File: config.mk
export PLATFORM = ihp-sg13g2
export DESIGN_NAME = dpram_port_arbiter
export DESIGN_NICKNAME = d
export VERILOG_FILES = /design/src/rtl/dpram_arb_pkg.sv /design/src/rtl/dpram_port_arbiter.sv
export SDC_FILE = /design/constraint.sdc
export NUM_CORES = 1
export LEC_CHECK = 0
export ABC_AREA = 0
export BUFFER_PORTS_ARGS = -buffer_cell sg13g2_buf_2
export CAP_MARGIN = 10
export CORE_ASPECT_RATIO = 0.8
export CORE_MARGIN = 22
export CORE_UTILIZATION = 35
export CTS_CLUSTER_SIZE = 6
export DETAILED_ROUTE_END_ITERATION = 16
export GPL_TIMING_DRIVEN = 0
export HOLD_SLACK_MARGIN = 0.12
export PLACE_DENSITY_LB_ADDON = 0.05
export SYNTH_ARGS = -nofsm -noshare
export SYNTH_HDL_FRONTEND = slang
export SYNTH_SLANG_ARGS = --single-unit
File: constraint.sdc
create_clock -name clk -period 1.42 [get_ports clk]
set_input_delay 0.071 -clock clk [delete_from_list [all_inputs] [get_ports clk]]
set_output_delay 0.071 -clock clk [all_outputs]
set_load 0.05 [all_outputs]
File: src/rtl/dpram_arb_pkg.sv
// Shared types and defaults for the dual-port RAM requester arbiter.
// Requester addresses are always 9 bits wide. The RAM uses only the low AW bits.
package dpram_arb_pkg;

  localparam int AW_DEF  = 8;
  localparam int DW_DEF  = 16;
  localparam int REQ_AW  = 9;

  typedef struct packed {
    logic              req;
    logic              we;
    logic [REQ_AW-1:0] addr;
    logic [DW_DEF-1:0] wdata;
  } mem_req_t;

  // Names the port that wins the next same-address conflict.
  typedef enum logic {
    PRIO_P0 = 1'b0,
    PRIO_P1 = 1'b1
  } prio_t;

endpackage

File: src/rtl/dpram_port_arbiter.sv
// Round-robin req/gnt arbiter that sits in front of a true dual-port synchronous RAM.
// Same-address accesses that include a write are serialized, and the losing port is stalled.
module dpram_port_arbiter
  import dpram_arb_pkg::*;
#(
  parameter int AW = AW_DEF,
  parameter int DW = DW_DEF,
  parameter int CW = 16
) (
  input  logic          clk,
  input  logic          rst,

  input  logic          p0_req,
  input  logic          p0_we,
  input  logic [8:0]    p0_addr,
  input  logic [DW-1:0] p0_wdata,
  output logic          p0_gnt,
  output logic          p0_rvalid,
  output logic [DW-1:0] p0_rdata,

  input  logic          p1_req,
  input  logic          p1_we,
  input  logic [8:0]    p1_addr,
  input  logic [DW-1:0] p1_wdata,
  output logic          p1_gnt,
  output logic          p1_rvalid,
  output logic [DW-1:0] p1_rdata,

  output logic [AW-1:0] ram_addr_a,
  output logic [DW-1:0] ram_data_a,
  output logic          ram_we_a,
  input  logic [DW-1:0] ram_q_a,

  output logic [AW-1:0] ram_addr_b,
  output logic [DW-1:0] ram_data_b,
  output logic          ram_we_b,
  input  logic [DW-1:0] ram_q_b,

  output logic [CW-1:0] conflict_cnt
);

  prio_t prio;
  logic  rd_pend_0, rd_pend_1;
  logic  conflict;

  // The upper address bits are outside the RAM's range and are intentionally ignored.
  logic  unused_addr_hi;
  assign unused_addr_hi = ^{p0_addr[8:AW], p1_addr[8:AW]};

  assign conflict = p0_req && p1_req
                 && (p0_addr[AW-1:0] == p1_addr[AW-1:0])
                 && (p0_we || p1_we);

  // NOTE: every output of an always_comb gets a default first, so no path can infer a latch.
  always_comb begin
    p0_gnt = 1'b0;
    p1_gnt = 1'b0;
    if (!rst) begin
      if (conflict) begin
        p0_gnt = (prio == PRIO_P0);
        p1_gnt = (prio == PRIO_P1);
      end else begin
        p0_gnt = p0_req;
        p1_gnt = p1_req;
      end
    end
  end

  assign ram_addr_a = p0_addr[AW-1:0];
  assign ram_addr_b = p1_addr[AW-1:0];
  assign ram_data_a = p0_wdata;
  assign ram_data_b = p1_wdata;
  assign ram_we_a   = p0_gnt & p0_we;
  assign ram_we_b   = p1_gnt & p1_we;

  assign p0_rvalid  = rd_pend_0;
  assign p1_rvalid  = rd_pend_1;
  assign p0_rdata   = ram_q_a;
  assign p1_rdata   = ram_q_b;

  // NOTE: sequential state uses non-blocking assignments, so all flops sample the pre-edge values together.
  always_ff @(posedge clk or posedge rst) begin
    if (rst) begin
      prio         <= PRIO_P0;
      rd_pend_0    <= 1'b0;
      rd_pend_1    <= 1'b0;
      conflict_cnt <= '0;
    end else begin
      rd_pend_0 <= p0_gnt & ~p0_we;
      rd_pend_1 <= p1_gnt & ~p1_we;
      if (conflict) begin
        // The loser of this conflict takes priority for the next one.
        prio <= (prio == PRIO_P0) ? PRIO_P1 : PRIO_P0;
        if (conflict_cnt != '1) begin
          conflict_cnt <= conflict_cnt + 1'b1;
        end
      end
    end
  end

endmodule

==> Word level (Yosys, flattened, before mapping) <==
Cells that the tools add are included.
{ "totals": {"reg_bits": 19, "output_inout_bits": 102, "elab_cells": 24} }
{ "classes": {"add_sub_neg": 1, "n_eq_ne": 2, "mux": 5, "n_bitwise": 7, "n_reduce_logical": 5} }
{ "ops": {"columns": ["op", "count"], "rows": [
  ["$add A16 B1 Y16 const B", 1],
  ["$ne A16 B16 Y1 const B", 1],
  ["$eq A8 B8 Y1", 1],
  ["$mux W1", 5],
  ["$and A1 B1 Y1", 4],
  ["$logic_and A1 B1 Y1", 3],
  ["$not A1 Y1", 3],
  ["$reduce_and A2 Y1", 1],
  ["$logic_or A1 B1 Y1", 1]
]} }

==> Logic depth before layout (Yosys ltp) <==
Gate-level depths: netlist of the first run.
{ "logic_depth": {"word_depth": 6, "ltp_mapped": 6, "depth_no_buf": 5} }

==> Worst setup path before layout of the first run <==
No wires, ideal clock.
{ "synth_path": {"path_type": "input-to-output", "start": "input p1_addr[0]", "end": "output ram_we_b", "arrival_ns": 1.332, "required_ns": 1.349, "setup_slack_ns": 0.017, "stages": 5, "n_path_buf": 0, "cell_sequence": "xnor2_1 > nand4_1 > nor3_2 > mux2_1 > nor3_1"} }
{ "synth_between": {"elab_chain_cells": 6} }
{ "synth_rtl": {"columns": ["item", "line_no", "rtl"], "rows": [
  ["from (decl)", "dpram_port_arbiter.sv:23", "input logic [8:0] p1_addr,"],
  ["$eq A8 B8 Y1", "dpram_port_arbiter.sv:51", "&& (p0_addr[AW-1:0] == p1_addr[AW-1:0])"],
  ["$logic_and A1 B1 Y1", "dpram_port_arbiter.sv:51", null],
  ["$logic_and A1 B1 Y1", "dpram_port_arbiter.sv:52", "&& (p0_we || p1_we);"],
  ["$mux W1", "dpram_port_arbiter.sv:59", "if (conflict) begin"],
  ["$mux W1", "dpram_port_arbiter.sv:58", "if (!rst) begin"],
  ["$and A1 B1 Y1", "dpram_port_arbiter.sv:74", "assign ram_we_b = p1_gnt & p1_we;"],
  ["to (decl)", "dpram_port_arbiter.sv:36", "output logic ram_we_b,"]
]} }
Every way passes these cells.

==> Worst setup path in the final report of the first run <==
{ "layout_path": {"start": "input p1_addr[2]", "end": "output ram_we_b"} }
Same word-level chain as after synthesis.

==> impl_metrics.tcl, run 1 <==
set metrics [dict create \
    post-route-min-period_ns 1.28 \
    hold_viol 0 \
    syn2layout_area_growth_pct 55.0 \
    cp.arrival_ns 1.21 \
    crit-reg2reg-launch "conflict_cnt[3]$_DFFE_PP0P_" \
    critPathSlowestCell "nand4_1" \
    max_stage_delay_ns 0.22 \
    wire_per_inst_um 30.2 \
    path_common_cell "buf_2" \
    cts_tree "done" \
    ys_warn_count 1 \
    ctsLongestPathBuffers 2 \
    viasPerCell 4.36 \
    cts_made_buffers 5 \
    drtPass1Iterations 4 \
    slew_headroom_pct 90.5 \
    rsz0062_at_grt "false" \
    min_path_cells 4 \
    pre_cts_ws_ns 0.0323 \
    netlist_area_mm2 0.00235 \
    whs_endpoint "p0_rvalid$_DFF_PP0_" \
    crit_type "input port to output pin" \
    final_area_mm2 0.00364 \
    tightest_slew_ns 0.238 \
    leakage_nw 203 \
    grt_max_degree 9 \
    clock_skew_ns 0.00332 \
    drt_iter0_markers 17 \
    hold_path.startpoint "p0_req" \
    max_freq_mhz 779 \
    synthCells 175 \
    clk_latency_ns 0.19 \
    powerDensity_mw_per_mm2 383 \
    antenna_found_initial 0 \
    start_util_pct 35.8 \
    drv_cap 0 \
    nets 402 \
    hp-class "input port to register" \
    fp.dieH_um 117 \
    p_total_mw 1.39 \
    ant_nets 0 \
    gp_congestion 0.766 \
    n_antenna_cell 0 \
    rows 19 \
    via_count 1365 \
    htree_levels 2 \
    grt.overflow.total 0 \
    fin_ws_ns 0.137 \
    clk_pin_slew_worst_paths_ns 0.04 \
    die_x_um 136 \
    dpl-instance-area_mm2 0.00350 \
    setup_violations 0 \
    routed_wl_um 9440 \
    setup.worst_path.start_class "input port" \
    dieArea_mm2 0.0159 \
    dp_hpwl_um 8680 \
    final_layout_size_suffix_gt1_share_pct 42.2 \
    fillers 393 \
    path_cells "buf_2 -> xnor2_1 -> nand4_1 -> nor3_2 -> buf_2 -> mux2_1 -> nor3_1 -> buf_2" \
    cp.required_ns 1.35 \
    ff2ff_setup_slack_ns 0.15 \
    ys_ff_latch 19 \
    yosysSeqAreaShare_pct 39.7 \
    setup_tns_ns 0 \
    r2r_end "conflict_cnt[10]$_DFFE_PP0P_" \
    path_buf_inv 3 \
    drv_fanout 0 \
    peakVddDrop_uv 1670 \
    synth_nets 263 \
    syn_area_per_cell_um2 13.4 \
    portBuffers 123 \
    tapCellCount 0 \
    grt_pass1_vias 1559 \
    end_kind "output pin" \
    rr_worst_depth 6 \
    status "finished clean" \
    crit_fanout 8 \
    track_usage_pct 8.14 \
    clockRootBuffer "buf_4" \
    synth_cell_type_count 22 \
    grt_pass1_wl_um 13200 \
    crit_family "simple AND/OR/NAND/NOR gates" \
    drc 0 \
    drv_slew 0 \
    fin_crit_sh_pct 90.4 \
    core_mm2 0.00655 \
    cts_sinks 19 \
    pin_count 190 \
]
[sequential cells by signal, indices dropped and copies added, names as in the netlist]
name and count:
p1_rvalid 1, prio 1, p0_rvalid 1, conflict_cnt 16
[synthesized netlist by cell type (all sizes together)]
library cell | number | area share, %
mux2 | 2 | 1.5
nor2 | 5 | 1.5
dfrbpq | 19 | 40
and2 | 4 | 1.5
nor3 | 3 | 1.5
a21oi | 3 | 1.2
xor2 | 2 | 1.2
xnor2 | 19 | 12
nand3 | 10 | 3.9
and3 | 2 | 1.1
or3 | 1 | 0.54
nor2b | 1 | 0.39
nor4 | 2 | 1.4
o21ai | 1 | 0.39
buf | 81 | 25
nand2 | 3 | 0.93
or2 | 2 | 0.77
inv | 6 | 1.4
a21o | 1 | 0.54
nand4 | 8 | 3.7
[power by group]
| group | internal (mW) | switching (mW) |
|---|---|---|
| Clock | 0.131 | 0.120 |
| Sequential | 0.722 | 0.00242 |
| Combinational | 0.130 | 0.285 |
[cell type report]
cell class | count | area (um2) | share of cell area, %
inverter | 6 | 32.7 | 0.898
timing repair buffer | 132 | 1210 | 33.3
sequential | 19 | 931 | 25.6
clock inverter | 1 | 5.44 | 0.150
clock buffer | 5 | 72.6 | 2.00
buffer | 81 | 588 | 16.2
multi-input combinational | 69 | 795 | 21.9
[worst reg2reg max path, stage by stage, from the launching register on]
cell	delay, ns
dfrbpq_1	0.23
nand4_1	0.16
or2_1	0.17
nor4_2	0.18
buf_2	0.17
nand4_1	0.14
xnor2_1	0.11
[routing by layer]
| metal | share of wire (%) | track usage [%] | wire length (um) |
|---|---|---|---|
| Metal4 | 0.31 | 0 | 29 |
| Metal3 | 59 | 16.7 | 5600 |
| Metal2 | 40 | 15.6 | 3810 |
| Metal5 | 0 | 0 | 0 |
[through the flow]
stage               hold slack, ns  util [%]  std cells
global route                 0.148      55.5        313
finish                       0.135      55.5        313
global placement             0.200      52.9        298
detailed placement           0.200      53.4        303
CTS                          0.132      55.3        312
floorplan                    0.124         -        175
[cells in the final DEF (no fill, tap or decap), drive strengths merged]
master / netlist / final
o21ai: 1 / 1
and3: 2 / 2
nand3: 10 / 10
nor4: 2 / 2
xnor2: 19 / 19
nand2: 3 / 3
xor2: 2 / 2
or3: 1 / 1
a21o: 1 / 1
nor2: 5 / 5
nor3: 3 / 3
a21oi: 3 / 3
nor2b: 1 / 1
dlygate4sd3: 0 / 3
nand4: 8 / 8
inv: 6 / 7
mux2: 2 / 2
or2: 2 / 2
and2: 4 / 4
dfrbpq: 19 / 19
buf: 81 / 215
[how the worst max path moves through the flow]
stage	from	end	slack, ns	cells after the start
after floorplan	p1_addr[0]	ram_we_b	0.02	5
after global placement	p1_addr[7]	ram_we_b	0.06	7
after detailed placement	p1_addr[7]	ram_we_b	0.03	8
after CTS	p1_addr[7]	ram_we_b	0.03	8
after global routing	conflict_cnt[5]$_DFFE_PP0P_	conflict_cnt[10]$_DFFE_PP0P_	0.02	6
final	p1_addr[2]	ram_we_b	0.14	8
[what timing repair did]
item                                    4_1_cts  5_1_grt
endpoints found under the hold margin         2        0
endpoints found under the setup margin        0        5
hold buffers                                  3        0
setup buffers                                 0        1
resized for setup                             0        2
[logic make-up after synthesis]
family	synth area share, %
multiplexers	1.55
XOR/XNOR	13.0
AO/OA/AOI/OAI	2.09
AND/OR/NAND/NOR	17.2
flip-flops	39.7
buffers and inverters	26.5
(Power assumes the default switching activity.)
==> run 2: changes to the inputs <==
Clock period 1.42 ns to 1.65 ns, I/O delays scaled along.
==> impl_metrics.tcl, run 2 (synthesis results as in run 1) <==
set metrics [dict create \
    power_frac_clock_pct 18.1 \
    top_layer "Metal4" \
    clockRootBuffer "buf_4" \
    metal4WireLength_um 24 \
    ant_nets 0 \
    cts_sinks 19 \
    fillers 392 \
    p_int_mw 0.846 \
    cp.required_ns 1.72 \
    crit-reg2reg-launch "conflict_cnt[3]$_DFFE_PP0P_" \
    leakage_nw 204 \
    hold_viol 0 \
    nets 401 \
    post-route-min-period_ns 1.45 \
    tightest_slew_ns 0.238 \
    pin_count 190 \
    drtPass1Iterations 4 \
    pwr-share-comb_pct 29.8 \
    syn2layout_area_growth_pct 54.5 \
    fin_crit_sh_pct 87.9 \
    max_freq_mhz 689 \
    p_sw_mw 0.350 \
    seq_area_um2 931 \
    routed_wl_um 9420 \
    final_cell_mix "buf_2, buf_1, xnor2_1, dfrbpq_1, nand3_1" \
    cts_tree "done" \
    path_cells "buf_2 -> xnor2_1 -> nand4_1 -> nor3_2 -> buf_1 -> mux2_1 -> nor3_1 -> dlygate4sd3_1" \
    start_util_pct 35.8 \
    slew_headroom_pct 90.5 \
    setup_tns_ns 0 \
    track_usage_pct 8.14 \
    grt_max_degree 9 \
    drv_cap 0 \
    n_antenna_cell 0 \
    hold_path.startpoint "p0_req" \
    regMostFlops "conflict_cnt" \
    seqPwrFrac_pct 52.1 \
    netSwitchingFraction_pct 29.3 \
    clk_latency_ns 0.19 \
    dieArea_mm2 0.0159 \
    critPathSlowestCell "dlygate4sd3_1" \
    end_kind "register" \
    layout_commonest_cell "buf_2" \
    grt_pass1_vias 1557 \
    path_buf_inv 3 \
    crit_family "buffers and inverters" \
    wl_metal3_um 5590 \
    grt.overflow.total 0 \
    wl_metal2_um 3800 \
    max_stage_delay_ns 0.38 \
    ff2ff_setup_slack_ns 0.34 \
    rows 19 \
    hp-class "input port to register" \
    tapCellCount 0 \
    setup.worst_path.start_class "input port" \
    rsz0062_at_grt "false" \
    p_total_mw 1.20 \
    setup_violations 0 \
    portBuffers 123 \
    antenna_found_initial 0 \
    cp.arrival_ns 1.52 \
    fp.dieH_um 117 \
    ctsLongestPathBuffers 2 \
    via_count 1360 \
    viasPerCell 4.36 \
    crit_type "input port to register" \
    crit_fanout 8 \
    drt_iter0_markers 20 \
    dp_hpwl_um 8680 \
    cts_made_buffers 5 \
    status "finished clean" \
    drv_fanout 0 \
    clk_pin_slew_worst_paths_ns 0.04 \
    wire_per_inst_um 30.2 \
    largest_reg_flops 16 \
    peakVddDrop_uv 1430 \
    htree_levels 2 \
    grt_pass1_wl_um 13200 \
    crit_start "p1_addr[7]" \
    cts_setup_buffers 0 \
    drc 0 \
    drv_slew 0 \
    gp_congestion 0.766 \
    final_layout_size_suffix_gt1_share_pct 41.7 \
    die_x_um 136 \
    clock_skew_ns 0.00327 \
    powerDensity_mw_per_mm2 330 \
    core_mm2 0.00655 \
    multiInputGateArea_um2 795 \
]
[run 2: cell types whose count changed in the layout (fill, tap and decap cells not counted)]
cell | previous run | this run
buf_1 | 85 | 86
buf_2 | 125 | 123
[run 2: per-layer routing]
layer   GRT usage, %  vias to the layer above
Metal1             -                      777
Metal2          15.6                      577
Metal3          16.7                        6
Metal4             0                        0
Metal5             0                        -
[run 2: worst register-to-register path: stages, from the launching register on]
cell      delay (ns)
dfrbpq_1        0.23
nand4_1         0.16
or2_1           0.17
nor4_2          0.17
buf_1           0.20
nand3_1         0.12
mux2_1          0.14
[run 2: worst paths after layout]
| kind | endpoint | cells after the start |
|---|---|---|
| max in group asynchronous | conflict_cnt[11]$_DFFE_PP0P_ | 4 |
| worst max-delay path | p1_rvalid$_DFF_PP0_ | 8 |
| min in group asynchronous | p1_rvalid$_DFF_PP0_ | 3 |
| worst min register to register | conflict_cnt[15]$_DFFE_PP0P_ | 1 |
| worst min-delay path | p0_rvalid$_DFF_PP0_ | 4 |
| worst max register to register | conflict_cnt[14]$_DFFE_PP0P_ | 6 |
[run 2: per-stage QoR]
stage / instances / instance area, um2 / hold slack [ns] / util [%] / setup WS (ns)
final: 312 / 3630 / 0.146 / 55.3 / 0.199
after global routing: 312 / 3630 / 0.160 / 55.3 / 0.108
after CTS: 312 / 3630 / 0.143 / 55.3 / 0.199
after detailed placement: 303 / 3500 / 0.212 / 53.4 / 0.239
after global placement: 298 / 3460 / 0.211 / 52.9 / 0.264
after floorplan: 175 / 2350 / 0.135 / - / 0.224
[run 2: cell type report]
class / count / area share [%]
Buffer: 81 / 16.2
Sequential cell: 19 / 25.7
Multi-Input combinational cell: 69 / 21.9
Clock buffer: 5 / 2.00
Clock inverter: 1 / 0.150
Timing Repair Buffer: 131 / 33.1
Inverter: 6 / 0.901
[run 2: power groups by stage]
stage	clock network (mW)	registers (mW)	logic [mW]
after CTS	0.222	0.623	0.360
after global placement	0	0.631	0.354
final	0.217	0.623	0.356
after detailed placement	0	0.631	0.356
after floorplan	0	0.636	0.234
after global routing	0.240	0.623	0.375
[run 2: repair_timing]
| action | 4_1_cts | 5_1_grt |
|---|---|---|
| resized for setup | 0 | 0 |
| endpoints found under the hold margin | 2 | 0 |
| hold buffers | 3 | 0 |
==> run 3: changes to the inputs <==
Settings changed: BUFFER_PORTS_ARGS -buffer_cell sg13g2_buf_2 to -buffer_cell sg13g2_buf_4.
==> impl_metrics.tcl, run 3 (synthesis results as in run 1) <==
set metrics [dict create \
    status "finished clean" \
    crit_type "input port to register" \
    drt_iter0_markers 34 \
    tapCellCount 0 \
    rsz0062_at_grt "false" \
    hold_viol 0 \
    rows 19 \
    cts_hold_buf 3 \
    wire_per_inst_um 31.6 \
    n_antenna_cell 0 \
    grt_pass1_vias 1589 \
    syn2layout_area_growth_pct 83.1 \
    r2r_end "conflict_cnt[12]$_DFFE_PP0P_" \
    tightest_slew_ns 0.240 \
    gp_congestion 0.768 \
    start_util_pct 35.8 \
    dp_hpwl_um 9260 \
    die_x_um 136 \
    max_stage_delay_ns 0.38 \
    drv_fanout 0 \
    crit-reg2reg-launch "conflict_cnt[3]$_DFFE_PP0P_" \
    ant_nets 0 \
    setup_tns_ns 0 \
    final_cell_mix "buf_4, buf_1, xnor2_1, dfrbpq_1, nand3_1" \
    slew_headroom_pct 90.4 \
    routed_wl_um 9860 \
    post-route-min-period_ns 1.44 \
    grt_pass1_wl_um 13500 \
    htree_levels 2 \
    critPathSlowestCell "dlygate4sd3_1" \
    core_mm2 0.00655 \
    setup.worst_path.start_class "input port" \
    dp_cells 303 \
    crit_family "buffers and inverters" \
    cts_tree "done" \
    drv_cap 0 \
    clk_latency_ns 0.19 \
    end_kind "register" \
    fin_crit_sh_pct 87.3 \
    cts_setup_buffers 0 \
    cp.required_ns 1.72 \
    via_count 1379 \
    ff2ff_setup_slack_ns 0.33 \
    regMostFlops "conflict_cnt" \
    cp.arrival_ns 1.51 \
    grt.overflow.total 0 \
    peakVddDrop_uv 1130 \
    multiInputGateArea_um2 795 \
    track_usage_pct 8.40 \
    whs_endpoint "p0_rvalid$_DFF_PP0_" \
    netSwitchingFraction_pct 28.1 \
    fin_ws_ns 0.209 \
    cts_sinks 19 \
    grt_max_degree 9 \
    nets 401 \
    p_sw_mw 0.353 \
    fillers 319 \
    clockRootBuffer "buf_4" \
    min_path_cells 4 \
    leakage_nw 185 \
    p_int_mw 0.901 \
    stdcell_count 312 \
    pwr-share-comb_pct 33.3 \
    hold_path.startpoint "p0_req" \
    drv_slew 0 \
    largest_reg_flops 16 \
    path_cells "buf_4 -> xnor2_1 -> nand4_1 -> nor3_2 -> buf_1 -> mux2_1 -> nor3_1 -> dlygate4sd3_1" \
    seqPwrFrac_pct 49.7 \
    fp.dieH_um 117 \
    pre_cts_ws_ns 0.226 \
    power_frac_clock_pct 16.9 \
    post_cts_resized 0 \
    drc 0 \
    antenna_found_initial 0 \
    path_buf_inv 3 \
    rr_worst_depth 6 \
    final_layout_size_suffix_gt1_share_pct 41.7 \
    max_freq_mhz 694 \
    pin_count 190 \
    seq_area_um2 931 \
    crit_fanout 8 \
    cts_made_buffers 5 \
    hp-class "input port to register" \
    layout_commonest_cell "buf_4" \
    dieArea_mm2 0.0159 \
    powerDensity_mw_per_mm2 292 \
    clk_pin_slew_worst_paths_ns 0.04 \
    portBuffers 123 \
    drtPass1Iterations 4 \
    clock_skew_ns 0.00248 \
    setup_violations 0 \
    ctsLongestPathBuffers 2 \
    viasPerCell 4.42 \
]
[run 3: changes by cell type in the layout (fill, tap and decap cells not counted)]
cell,delta
buf_4,+123
buf_2,-123
[run 3: power groups by stage]
stage / combinational [mW] / clock, mW / sequential (mW)
detailed placement: 0.419 / 0 / 0.631
CTS: 0.423 / 0.219 / 0.624
global route: 0.436 / 0.236 / 0.623
floorplan: 0.234 / 0 / 0.636
global placement: 0.415 / 0 / 0.631
finish: 0.418 / 0.212 / 0.624
[run 3: per-stage QoR]
step | area (um2) | util [%] | hold slack, ns | total power [mW]
finish | 4290 | 65.6 | 0.143 | 1.25
CTS | 4290 | 65.6 | 0.136 | 1.27
floorplan | 2350 | - | 0.135 | 0.870
detailed placement | 4170 | 63.6 | 0.219 | 1.05
global route | 4290 | 65.6 | 0.149 | 1.30
global placement | 4130 | 63.1 | 0.216 | 1.05
[run 3: routing by layer]
layer | global-route usage (%) | routed length (um) | vias to the layer above
Metal5 | 0 | 0 | -
Metal4 | 0 | 42 | 0
Metal3 | 17.6 | 5860 | 10
Metal2 | 15.7 | 3950 | 592
Metal1 | - | - | 777
[run 3: worst max-delay path by stage]
stage	start	end	slack, ns	cells past startpoint
6_report	p1_addr[7]	p1_rvalid$_DFF_PP0_	0.21	8
3_5_place_dp	p1_addr[7]	ram_we_b	0.23	8
5_1_grt	p1_addr[7]	p1_rvalid$_DFF_PP0_	0.12	8
3_3_place_gp	p1_addr[7]	ram_we_b	0.26	7
4_1_cts	p1_addr[7]	p1_rvalid$_DFF_PP0_	0.19	8
2_1_floorplan	p1_addr[0]	ram_we_b	0.22	5
[run 3: tightest hold or removal path: cells and delay by family]
| family | cells | cell delay, ns |
|---|---|---|
| and+or+nand+nor | 2 | 0.10 |
| AOI/OAI and AO/OA | 1 | 0.05 |
| buffers and inverters | 1 | 0.06 |
[run 3: layout make-up]
class | instances | area share [%]
Timing Repair Buffer | 131 | 43.6
Sequential cell | 19 | 21.7
Multi-Input combinational cell | 69 | 18.5
Buffer | 81 | 13.7
Clock buffer | 5 | 1.69
Inverter | 6 | 0.760
Clock inverter | 1 | 0.127
